`src/rtl/sync_fifo_param.sv`:
```
// Parametrised single-clock FIFO with occupancy count, almost-full/empty thresholds,
// sticky overflow/underflow flags and a selectable first-word-fall-through read port.
module sync_fifo_param #(
  parameter int WIDTH     = 8,
  parameter int DEPTH     = 16,
  parameter int AF_THRESH = 12,
  parameter int AE_THRESH = 4,
  parameter int FWFT      = 0
) (
  input  logic                       clk,
  input  logic                       rst,
  input  logic [WIDTH-1:0]           d,
  input  logic                       we,
  input  logic                       re,
  input  logic                       err_clr,
  output logic [WIDTH-1:0]           out,
  output logic                       empty,
  output logic                       full,
  output logic                       almost_empty,
  output logic                       almost_full,
  output logic [$clog2(DEPTH+1)-1:0] count,
  output logic                       overflow,
  output logic                       underflow
);
  localparam int AW = (DEPTH > 1) ? $clog2(DEPTH) : 1;
  localparam int CW = $clog2(DEPTH + 1);

  logic [WIDTH-1:0] r_mem [DEPTH];
  logic [AW-1:0]    r_wr_ptr;
  logic [AW-1:0]    r_rd_ptr;
  logic [CW-1:0]    r_count;
  logic             r_overflow;
  logic             r_underflow;

  logic w_empty;
  logic w_full;
  logic w_rd_ok;
  logic w_wr_ok;

  // Handshake: we/re are requests sampled on every rising edge; a request is
  // accepted (wr_ok/rd_ok) only when the registered occupancy allows it, and a
  // refused request is never retried -- it only raises the matching sticky flag.
  assign w_empty = (r_count == '0);
  assign w_full  = (r_count == CW'(DEPTH));
  assign w_rd_ok = re & ~w_empty;
  assign w_wr_ok = we & (~w_full | w_rd_ok);

  // Storage is deliberately left out of reset.
  always_ff @(posedge clk) begin
    if (w_wr_ok) begin
      r_mem[r_wr_ptr] <= d;
    end
  end

  always_ff @(posedge clk or negedge rst) begin
    if (!rst) begin
      r_wr_ptr    <= '0;
      r_rd_ptr    <= '0;
      r_count     <= '0;
      r_overflow  <= 1'b0;
      r_underflow <= 1'b0;
    end else begin
      if (w_wr_ok) begin
        r_wr_ptr <= r_wr_ptr + AW'(1);
      end
      if (w_rd_ok) begin
        r_rd_ptr <= r_rd_ptr + AW'(1);
      end
      case ({w_wr_ok, w_rd_ok})
        2'b10:   r_count <= r_count + CW'(1);
        2'b01:   r_count <= r_count - CW'(1);
        default: r_count <= r_count;
      endcase
      // A fresh error in the same cycle as err_clr keeps the flag set.
      if (we & ~w_wr_ok) begin
        r_overflow <= 1'b1;
      end else if (err_clr) begin
        r_overflow <= 1'b0;
      end
      if (re & ~w_rd_ok) begin
        r_underflow <= 1'b1;
      end else if (err_clr) begin
        r_underflow <= 1'b0;
      end
    end
  end

  generate
    if (FWFT != 0) begin : g_fwft
      assign out = w_empty ? '0 : r_mem[r_rd_ptr];
    end else begin : g_std
      logic [WIDTH-1:0] r_out;
      always_ff @(posedge clk or negedge rst) begin
        if (!rst) begin
          r_out <= '0;
        end else if (w_rd_ok) begin
          r_out <= r_mem[r_rd_ptr];
        end
      end
      assign out = r_out;
    end
  endgenerate

  assign empty        = w_empty;
  assign full         = w_full;
  assign almost_empty = (r_count <= CW'(AE_THRESH));
  assign almost_full  = (r_count >= CW'(AF_THRESH));
  assign count        = r_count;
  assign overflow     = r_overflow;
  assign underflow    = r_underflow;
endmodule

```
`config.mk`:
```
export PLATFORM = ihp-sg13g2
export DESIGN_NAME = sync_fifo_param
export DESIGN_NICKNAME = d
export VERILOG_FILES = /design/src/rtl/sync_fifo_param.sv
export SDC_FILE = /design/constraint.sdc
export NUM_CORES = 1
export LEC_CHECK = 0
export ABC_AREA = 1
export BUFFER_PORTS_ARGS = -buffer_cell sg13g2_buf_2
export CORE_UTILIZATION = 50
export CTS_BUF_LIST = sg13g2_buf_8
export CTS_CLUSTER_DIAMETER = 50
export DETAILED_ROUTE_END_ITERATION = 16
export GPL_TIMING_DRIVEN = 1
export PLACE_DENSITY = 0.69
export SLEW_MARGIN = 30
export SYNTH_ARGS = -nofsm -noshare
export SYNTH_HDL_FRONTEND = slang
export SYNTH_SLANG_ARGS = --single-unit
```
`constraint.sdc`:
```
create_clock -name clk -period 1.4 [get_ports clk]
set_clock_uncertainty 0.2 [all_clocks]
set_input_delay 0.14 -clock clk [delete_from_list [all_inputs] [get_ports clk]]
set_output_delay 0.14 -clock clk [all_outputs]
set_load 0.005 [all_outputs]
```
# Word level (Yosys, flattened, before mapping)
# Memories as Yosys holds them, arrays and structs flattened. A register that Yosys moved wholly into a read port is not among the register bits.
# Cells that the tools add are included.
# totals
wordCells	35
output_inout_bits	19
n_memories	1
inputBits	13
register_bits	15
mem_bits_rw	128
# classes
order_cmp	2
eq_ne	3
addsub	4
reduce_logical	5
n_mux	6
bitwise	9
# mem_list
name	words	width	read_ports	rd_ports_with_merged_regs	write_ports	line_no	text
r_mem	16	8	1	1	1	28	logic [WIDTH-1:0] r_mem [DEPTH];
# op_table
cell	n
5-bit one-hot mux with 2 select lines	1
4-bit by 1-bit adder with 4-bit output (second input constant)	2
2-bit nonzero test	3
5-bit by 1-bit adder with 5-bit output (second input constant)	1
5-bit equality test (second input constant)	1
5-bit by 4-bit greater-or-equal comparator with 1-bit output (second input constant)	1
5-bit by 3-bit <= comparator with 1-bit output (second input constant)	1
5-bit logical NOT	1
1-bit two-way mux	5
5-bit by 1-bit subtractor with 5-bit output (second input constant)	1
1-bit bitwise AND	4
1-bit NOT	4
2-bit by 1-bit equality test with 1-bit output (second input constant)	1
2-bit equality test (second input constant)	1
1-bit logical NOT	1
1-bit OR	1

# Logic depth before layout (Yosys ltp)
# Gate-level depths: netlist of run 1.
# depth
depth_word	8
mapped_depth	12
ltp_nobuf	12

# Least setup slack after synthesis of run 1
# No wires, ideal clock.
# synth_timing
path_kind	flip-flop to flip-flop
startpoint	register r_count[0] (netlist: count[0])
endpoint	memory r_mem[0][5]
setup_slack_ps	82
arrival_time_ps	989
path_buffers	2
path_stages_with_launch	12
period_less_slack_ps	1318
required_time_ps	1072
setup_time_ps	128
path_cell_list	dfrbpq_1 > nor2_2 > nand2_2 > nor3_2 > nand2_2 > nand2_2 > nor2_2 > nand3_1 > buf_4 > buf_8 > nand2_2 > o21ai_1
# synth_via
word_cells_on_any_way	9
cone_classes	eq/ne (1); mux (2); bitwise (5); reduce/logical (1)
# synth_rtl
element	line_no	text
start: declaration	31	logic [CW-1:0] r_count;
start signal: assignment	70	2'b10: r_count <= r_count + CW'(1);
start signal: assignment	71	2'b01: r_count <= r_count - CW'(1);
start signal: assignment	72	default: r_count <= r_count;
5-bit equality test	44	assign w_full = (r_count == CW'(DEPTH));
named net full	18	output logic full,
1-bit NOT	46	assign w_wr_ok = we & (~w_full | w_rd_ok);
1-bit OR	46	
1-bit bitwise AND	46	
1-bit two-way mux	50	if (w_wr_ok) begin
1-bit two-way mux (not written as such)	51	r_mem[r_wr_ptr] <= d;
end: declaration	28	
# The timed path passes the listed nets, and every way through them passes these cells.

# Final worst setup path of run 1
# layout_timing
startpoint	register r_count[0] (netlist: count[0])
endpoint	memory r_mem[5][5]
# layout_via
elab_chain_cells	7
word_cells_on_any_way	9
cone_classes	eq/ne (1); mux (2); bitwise (5); reduce/logical (1)
# layout_rtl
element	line_no	text
5-bit logical NOT	43	assign w_empty = (r_count == '0);
1-bit NOT	45	assign w_rd_ok = re & ~w_empty;
1-bit bitwise AND	45	
1-bit OR (*)	46	
1-bit bitwise AND (*)	46	
1-bit two-way mux (*)	50	
1-bit two-way mux (not written as such) (*)	51	
# Mark *: on every way between the ends. The rest lies on a longest branch, timed or not.

==> results of run 1 <==
[flip-flops by register name (all words and copies together), names as in the netlist]
| signal | flops |
|---|---|
| r_rd_ptr | 4 |
| out | 8 |
| overflow | 1 |
| count | 5 |
| r_mem | 128 |
| r_wr_ptr | 4 |
| underflow | 1 |
[per-layer routing]
metal | share of wire | global-route usage
Metal5 | 0 | 0
Metal4 | 0.041 | 0
Metal3 | 0.43 | 0.149
Metal2 | 0.53 | 0.224
[metrics by stage]
stage | worst slack [ns] | total power, mW | hold slack [ns] | std cells | cell area [µm²]
finish | -0.0611 | 19.0 | 0.0336 | 1124 | 17900
global route | -0.127 | 20.0 | 0.0254 | 1124 | 17900
CTS | -0.0217 | 18.3 | 0.0189 | 1092 | 16800
detailed placement | -0.0455 | 14.2 | 0.0788 | 1009 | 15200
global placement | -0.0124 | 14.1 | 0.0748 | 1009 | 15200
floorplan | 0.0822 | 12.2 | 0.0370 | 918 | 14300
[power by group through the flow]
stage | registers [mW] | logic [mW] | clock network [mW]
floorplan | 9.06 | 3.15 | 0
global placement | 9.28 | 4.82 | 0
detailed placement | 9.30 | 4.94 | 0
CTS | 9.27 | 5.08 | 3.99
global route | 9.49 | 6.29 | 4.20
finish | 9.35 | 5.72 | 3.96
[repair_timing]
item / CTS / global route
hold buffers: 12 / 0
setup endpoints to repair: 51 / 131
hold endpoints to repair: 29 / 0
setup buffers: 13 / 34
pin swaps: 7 / 13
gates resized for setup: 21 / 136
[cell type report]
type / instances / area (µm²)
multi-input cells: 545 / 5100
fillers: 1190 / 7930
tie cells: 128 / 929
clock inverters: 9 / 49.0
clock buffers: 49 / 1160
repair buffers: 212 / 3080
flip-flops and latches: 151 / 7400
inverters: 30 / 191
[worst paths after layout]
path | depth (start not counted) | from | end | slack, ns
worst max-delay path | 12 | count[0] | r_mem[5][5] | -0.06
worst min-delay path | 6 | re | overflow | 0.03
worst max register to register | 12 | count[0] | r_mem[5][5] | -0.06
worst min register to register | 2 | r_mem[5][2] | r_mem[5][2] | 0.08
max in group asynchronous | 3 | rst | r_rd_ptr[1] | 0.44
min in group asynchronous | 2 | rst | r_wr_ptr[1] | 0.24
[critical path, stage by stage, from the launching register on]
cell and delay (ns):
dfrbpq_2 0.18, nor2_2 0.09, nand2_2 0.06, nor3_2 0.12, nand2_2 0.08, nand2_2 0.09, nor2_2 0.09, nand3_1 0.05
buf_2 0.11, buf_8 0.09, buf_16 0.07, nand2_2 0.04, o21ai_1 0.05
[cell families (layout without fill, tap and decap cells)]
| group | count (synthesis) | count (layout) | synth area share |
|---|---|---|---|
| AOI/OAI and AO/OA | 213 | 213 | 0.153 |
| xor gates and xnor gates | 6 | 6 | 0.00653 |
| buffers and inverters | 94 | 300 | 0.0791 |
| DFF | 151 | 151 | 0.555 |
| other | 1 | 128 | 0.000545 |
| and+or+nand+nor | 326 | 326 | 0.206 |
[cell usage in the layout, fill, tap and decap left out]
cell type      count
dlygate4sd3_1     11
nor2b_1            3
nor3_2             2
nand3b_1           1
nand2b_2           1
inv_2              3
nor3_1             5
dfrbpq_2           3
a22oi_1            8
and2_2             1
dfrbpq_1         148
o21ai_1          158
nor2_2             7
nand2_2           85
nand2b_1          41
nand3_1           66
xnor2_1            6
inv_1             32
buf_16            13
a21oi_2            7
buf_8             97
buf_2             59
buf_4              8
tiehi            128
a221oi_1          12
nor2_1            30
buf_1             73
nand4_1            1
a21oi_1           25
and2_1             2
inv_4              4
nand2_1           81
a21o_1             3
==> flow_summary.yaml, run 1 <==
clocking:
  cts_max_level: 5
  root_buffer: "buf_8"
  clk_latency_ns: 0.31
  cts.clk_slew.worst_paths_ns: 0.03
  tritoncts: "done"
  cts_buffers: 49
  clock_path_buffers: 3
  cts_sinks: 151
run:
  maxCapViolations: 0
floorplan:
  die_h_um: 198
  io_pins: 32
  initial_core_util: 0.516
  fp-row-count: 42
  nWellTaps: 0
  dieWidth_um: 198
  core_mm2: 0.0258
  die_area_mm2: 0.0393
synth:
  synthMostInstantiatedCell: "o21ai_1"
  ys.warnings.count: 1
  synth_top_area_cell: "dfrbpq_1"
  syn_area_per_cell_um2: 16.9
  yosysTopAreaCellShare: 0.555
  synth_ff_type: "dfrbpq_1"
  syn_inst: 791
  synth.distinct_cells: 29
  ys_seq_area_frac: 0.555
  synth_area_mm2: 0.0133
  synth_common_cells: "o21ai_1 (158), dfrbpq_1 (151), nand2_1 (134)"
  ys_ff_latch: 151
  synthTopCellsByArea: "dfrbpq_1 (56%), o21ai_1 (11%), nand2_1 (7.3%), nand3_1 (4.5%), buf_8 (3.2%)"
critical_path:
  crit_fanout: 7
  cp.required_ns: 1.36
  crit_path_end_kind: "register"
  cp-start-kind: "register"
  critical_path_class: "reg2reg"
  cp.arrival_ns: 1.42
detailed_routing:
  wl_metal2_um: 14300
  ant_nets: 0
  drt_iter0_drc: 367
  wl_metal3_um: 11800
  dr.pass1.iters: 4
  post-route-drc-count: 0
  wl_per_cell_um: 24.2
  vias_per_cell: 5.58
  route.metal4.wl_um: 1100
  wl_um: 27200
  vias: 6274
global_routing:
  grt_first_pass_wirelength_um: 41200
  grt_pass1_vias: 6334
  track_usage: 0.0914
  grt_max_degree: 17
  antenna_found_initial: 0
  overflow: 0
sta:
  min_period_over_period: 1.04
  setup_violations: 43
  finalHoldViolCount: 0
  fin_crit_ns: 1.46
  finalMaxSlewViolations: 0
  tns_ns: -0.985
  drv_fanout: 1
  slew_headroom: 0.880
  fmax_mhz: 684
  rsz0062_at_grt: "true"
  layout_setup_ws_ns: -0.0611
  worstMarginPinSlew_ns: 0.300
pwr:
  p_clk_frac: 0.208
  power_density_mw_per_mm2: 1060
  swShare: 0.268
  ir_worst_vdd_mv: 14.2
  p_comb_frac: 0.300
  switchingPower_mw: 5.11
  p_leak_nw: 643
  seq_power_share: 0.491
  p_int_mw: 13.9
worst_hold_path:
  hp-class: "in2reg"
status:
  status: "finished with violations"
  violations: "max-fanout violations, negative setup slack"
cells_and_area:
  fin_util: 0.693
  diodes: 0
  finalNetCount: 1130
  layout-drive-gt1-share: 0.258
  syn_to_final_growth_pct: 34.4
placement:
  gp_congestion: 0.444
  dp_hpwl_um: 19100
  io_buffers: 31
Power figures use the tool's default switching activity.
==> run 2, diff against run 1 <==
- HOLD_SLACK_MARGIN: not set -> 0.08
==> run 2 against run 1 <==
  * The flow still finishes with violations (max-fanout violations, negative setup slack)
  * Die area unchanged
  * Register-to-register slack about the same
  * Non-clock buffer count up 2
  * Critical path depth unchanged
  * Maximum frequency down 0.79%
  * Hold slack better by 0.048 ns
==> flow_summary.yaml, run 2 (synthesis gave the netlist of run 1 again) <==
cells_and_area:
  diodes: 0
  fin_util: 0.694
  final_common_cell: "o21ai_1"
  finalNetCount: 1132
  layout-drive-gt1-share: 0.259
  largest-register: "r_mem"
  largest_reg_flops: 128
  syn_to_final_growth_pct: 34.6
  design_area_mm2: 0.0179
  final_cell_mix: "o21ai_1 (158), dfrbpq_1 (148), tiehi (128)"
critical_path:
  cp.required_ns: 1.36
  crit_path_end_kind: "register"
  cp.arrival_ns: 1.44
  cp-start-kind: "register"
  critical_path_class: "reg2reg"
  crit_fanout: 7
sta:
  fin_crit_ns: 1.47
  tns_ns: -1.95
  drv_fanout: 1
  layout_setup_ws_ns: -0.0727
  min_period_over_period: 1.05
  finalMaxSlewViolations: 0
  slew_headroom: 0.878
  rsz0062_at_grt: "true"
  worstMarginPinSlew_ns: 0.305
  fmax_mhz: 679
  setup_violations: 73
  finalHoldViolCount: 0
placement:
  preCtsSetupSlack_ns: -0.0455
  dp_hpwl_um: 19100
  gp_congestion: 0.444
  io_buffers: 31
  placedInstanceArea_mm2: 0.0152
global_routing:
  overflow: 0
  antenna_found_initial: 0
  use_metal4: 0
  track_usage: 0.0915
  busiest_layer: "Metal2"
  grt_pass1_vias: 6328
  use_metal3: 0.149
  grt_max_degree: 17
  gr-usage-metal2: 0.225
  grt_first_pass_wirelength_um: 41200
pwr:
  power_density_mw_per_mm2: 1060
  p_total_mw: 19.1
  ir_worst_vdd_mv: 14.3
  swShare: 0.270
  p_int_mw: 13.9
  p_clk_frac: 0.208
  switchingPower_mw: 5.14
  p_leak_nw: 643
  seq_power_share: 0.491
  p_comb_frac: 0.301
floorplan:
  dieWidth_um: 198
  die_h_um: 198
  nWellTaps: 0
  fp-row-count: 42
  io_pins: 32
  core_mm2: 0.0258
  die_area_mm2: 0.0393
  initial_core_util: 0.516
detailed_routing:
  wl_per_cell_um: 24.3
  post-route-drc-count: 0
  vias: 6357
  wl_um: 27300
  vias_per_cell: 5.65
  drt_iter0_drc: 424
  ant_nets: 0
  dr.pass1.iters: 4
clocking:
  cts_buffers: 49
  cts_sinks: 151
  tritoncts: "done"
  clk_latency_ns: 0.31
  root_buffer: "buf_8"
  cts_max_level: 5
  cts.clk_slew.worst_paths_ns: 0.03
  clock_path_buffers: 3
run:
  maxCapViolations: 0
status:
  status: "finished with violations"
  violations: "max-fanout violations, negative setup slack"
worst_hold_path:
  hp-class: "reg2reg"
==> run 2: what timing repair did <==
action / CTS / global route
endpoints found under the setup margin: 51 / 133
resized for setup: 21 / 137
hold endpoints to repair: 94 / 4
pin swaps: 7 / 13
hold buffers: 13 / 1
setup buffers: 13 / 34
==> run 2: worst max-delay path: stages, from the launching register on <==
cell      delay [ns]
dfrbpq_2        0.18
nor2_2          0.09
nand2_2         0.06
nor3_2          0.13
nand2_2         0.09
nand2_2         0.08
nor2_2          0.09
nand3_1         0.05
buf_2           0.11
buf_8           0.09
buf_16          0.07
nand2_2         0.04
o21ai_1         0.05
==> run 2: path summary, 6_finish.rpt <==
kind                             startpoint           to  slack, ns  cells after the start
min in group asynchronous               rst  r_wr_ptr[1]       0.23                      2
worst max register to register     count[0]  r_mem[5][5]      -0.07                     12
worst max-delay path               count[0]  r_mem[5][5]      -0.07                     12
max in group asynchronous               rst  r_rd_ptr[1]       0.44                      3
worst min-delay path            r_mem[5][2]  r_mem[5][2]       0.08                      2
worst min register to register  r_mem[5][2]  r_mem[5][2]       0.08                      2
==> run 2: power by group through the flow <==
stage          sequential, mW  combinational, mW  clock (mW)
2_1_floorplan            9.06               3.15           0
3_3_place_gp             9.28               4.82           0
3_5_place_dp             9.30               4.94           0
4_1_cts                  9.27               5.09        3.99
5_1_grt                  9.49               6.30        4.20
6_report                 9.37               5.74        3.96
==> run 2: stage by stage <==
stage / instances / hold WS, ns
3_3_place_gp: 1009 / 0.0748
6_report: 1126 / 0.0821
4_1_cts: 1093 / -0.0588
2_1_floorplan: 918 / 0.0370
5_1_grt: 1126 / 0.0926
3_5_place_dp: 1009 / 0.0788
==> run 2: layer usage <==
metal	part of all wire	wire [µm]
Metal4	0.032	872
Metal5	0.0015	40
Metal2	0.54	14600
Metal3	0.43	11800
==> run 2: cell type report <==
type,count,area [µm²]
tie cells,128,929
clock buffers,49,1160
clock inverters,9,49.0
repair buffers,214,3110
inverters,30,192
flip-flops and latches,151,7400
fillers,1185,7890
multi-input cells,545,5100
==> run 3, diff against run 2 <==
- ABC_AREA: 1 -> 0
==> run 3 against run 2 <==
  * The flow finishes with violations (max-fanout violations)
  * Largest power group unchanged
  * Die area decreased by 0.69%
  * Cell area decreased by 11%
  * Clock-buffer cell count did not move
  * Combinational power shrank 13%
  * First-iteration DRC count fell by 52%
  * Largest cell class unchanged
  * Maximum frequency up 6.1%
  * Via count shrank 31%
  * Highest routed layer unchanged
  * Critical path type is now reg2out
  * Wire length fell by 18%
  * Final cell count shrank 34%
==> flow_summary.yaml, run 3 <==
floorplan:
  dieWidth_um: 198
  io_pins: 32
  die_area_mm2: 0.0390
  core_mm2: 0.0258
  fp-row-count: 42
  nWellTaps: 0
  initial_core_util: 0.513
  die_h_um: 198
global_routing:
  overflow: 0
  use_metal4: 0.000907
  track_usage: 0.0790
  use_metal3: 0.125
  grt_first_pass_wirelength_um: 34400
  grt_max_degree: 17
  grt_pass1_vias: 4789
  gr-usage-metal2: 0.197
  antenna_found_initial: 0
  busiest_layer: "Metal2"
synth:
  synth_area_mm2: 0.0132
  ys_ff_latch: 151
  synth.distinct_cells: 31
  ys.warnings.count: 1
  synth_common_cells: "dfrbpq_1 (151), mux2_1 (137), mux4_1 (40)"
  synth_top_area_cell: "dfrbpq_1"
  synthTopCellsByArea: "dfrbpq_1 (56%), mux2_1 (19%), mux4_1 (12%), buf_4 (2.9%), buf_8 (2.0%)"
  synth_ff_type: "dfrbpq_1"
  ys_seq_area_frac: 0.560
  yosysTopAreaCellShare: 0.560
  syn_area_per_cell_um2: 27.8
  syn_inst: 476
  synthMostInstantiatedCell: "dfrbpq_1"
critical_path:
  crit_path_end_kind: "output port"
  crit_fanout: 4
  max_stage_delay_ns: 0.22
  crit_chain: "nor4_2, buf_2, and2_2, buf_2"
  critPathSlowestCell: "nor4_2"
  cp-start-kind: "register"
  cp_top_family: "simple AND/OR/NAND/NOR gates"
  cp.required_ns: 1.06
  critical_path_class: "reg2out"
  cp.arrival_ns: 1.05
  crit_top_cell: "buf_2"
  worst-path-buf-inv: 2
cells_and_area:
  multiInputGateArea_mm2: 0.00486
  syn_to_final_growth_pct: 21.0
  final_cell_mix: "dfrbpq_1 (149), mux2_1 (137), tiehi (128)"
  design_area_mm2: 0.0160
  fin_util: 0.621
  largest-register: "r_mem"
  diodes: 0
  final_common_cell: "dfrbpq_1"
  nFillCells: 1199
  regArea_mm2: 0.00740
  finalNetCount: 746
  layout-drive-gt1-share: 0.191
  largest_reg_flops: 128
detailed_routing:
  ant_nets: 0
  wl_metal3_um: 9880
  vias: 4367
  vias_per_cell: 5.90
  wl_metal2_um: 12000
  post-route-drc-count: 0
  route.metal4.wl_um: 421
  drt_iter0_drc: 205
  wl_um: 22400
  dr.pass1.iters: 4
  wl_per_cell_um: 30.2
pwr:
  ir_worst_vdd_mv: 11.8
  p_leak_nw: 738
  p_total_mw: 18.3
  power_density_mw_per_mm2: 1150
clocking:
  cts_buffers: 49
  cts.clk_slew.worst_paths_ns: 0.03
  clk_latency_ns: 0.30
  root_buffer: "buf_8"
  clock_path_buffers: 3
  cts_max_level: 5
  tritoncts: "done"
  cts_sinks: 151
sta:
  min_period_over_period: 0.991
  setup_violations: 0
  worstMarginPinSlew_ns: 0.263
  drv_fanout: 1
  fmax_mhz: 721
  rsz0062_at_grt: "true"
  fin_crit_ns: 1.39
  finalHoldViolCount: 0
  finalMaxSlewViolations: 0
  slew_headroom: 0.895
placement:
  gp_congestion: 0.455
  dp_hpwl_um: 15900
  io_buffers: 31
  placedInstanceArea_mm2: 0.0143
status:
  violations: "max-fanout violations"
  status: "finished with violations"
run:
  maxCapViolations: 0
worst_hold_path:
  hp-class: "reg2reg"
[run 3: changes by cell type after synthesis, moves of 32 or more]
cell,change
o21ai_1,-153
mux2_1,+137
nand2_1,-124
nand3_1,-55
mux4_1,+40
nand2b_1,-39
nand2_2,-32
[run 3: power breakdown]
group | internal, mW | switching, mW | total [mW]
registers | 8.67 | 0.726 | 9.40
logic | 3.21 | 1.77 | 4.98
clock network | 2.58 | 1.37 | 3.95
[run 3: area by class of cell]
| type | count | area share |
|---|---|---|
| timing repair buffer | 136 | 0.0966 |
| inverter | 10 | 0.00340 |
| multi-input combinational | 257 | 0.304 |
| clock buffer | 49 | 0.0723 |
| clock inverter | 9 | 0.00306 |
| sequential | 151 | 0.463 |
| tie | 128 | 0.0581 |
[run 3: kinds of logic after synthesis]
kind of cell,count (synthesis),share of synthesized area
AOI/OAI and AO/OA,18,0.0152
xor gates and xnor gates,10,0.0110
buffers and inverters,67,0.0740
DFF,151,0.560
muxes,177,0.303
other,1,0.000549
and+or+nand+nor,52,0.0361
[run 3: what timing repair did]
| item | CTS | global route |
|---|---|---|
| endpoints found under the setup margin | 32 | 119 |
| hold buffers | 13 | 1 |
| setup buffers | 6 | 10 |
| gates resized for setup | 5 | 24 |
| pin swaps | 1 | 7 |
| endpoints found under the hold margin | 157 | 4 |
[run 3: worst paths after layout]
kind,startpoint,end,slack (ns),cells after the start
setup / recovery,count[0],empty,0.01,4
hold / removal,r_wr_ptr[0],r_wr_ptr[0],0.09,1
setup reg to reg,count[0],r_mem[11][2],0.02,6
hold reg to reg,r_wr_ptr[0],r_wr_ptr[0],0.09,1
max in group asynchronous,rst,out[3],0.41,3
min in group asynchronous,rst,overflow,0.25,2
[run 3: through the flow]
stage / setup TNS (ns) / setup slack [ns] / hold WS, ns / cells
4_1_cts: -0.0276 / -0.0228 / -0.152 / 729
3_3_place_gp: -0.00928 / -0.00190 / 0.0821 / 652
5_1_grt: -0.792 / -0.0505 / 0.107 / 740
3_5_place_dp: -0.640 / -0.0597 / 0.0828 / 652
2_1_floorplan: 0 / 0.0492 / 0.0209 / 603
6_report: 0 / 0.0123 / 0.0913 / 740
[run 3: metal layers]
metal	share of wire	vias up
Metal5	0.00018	-
Metal4	0.019	2
Metal3	0.44	74
Metal2	0.54	2008
Metal1	-	2283
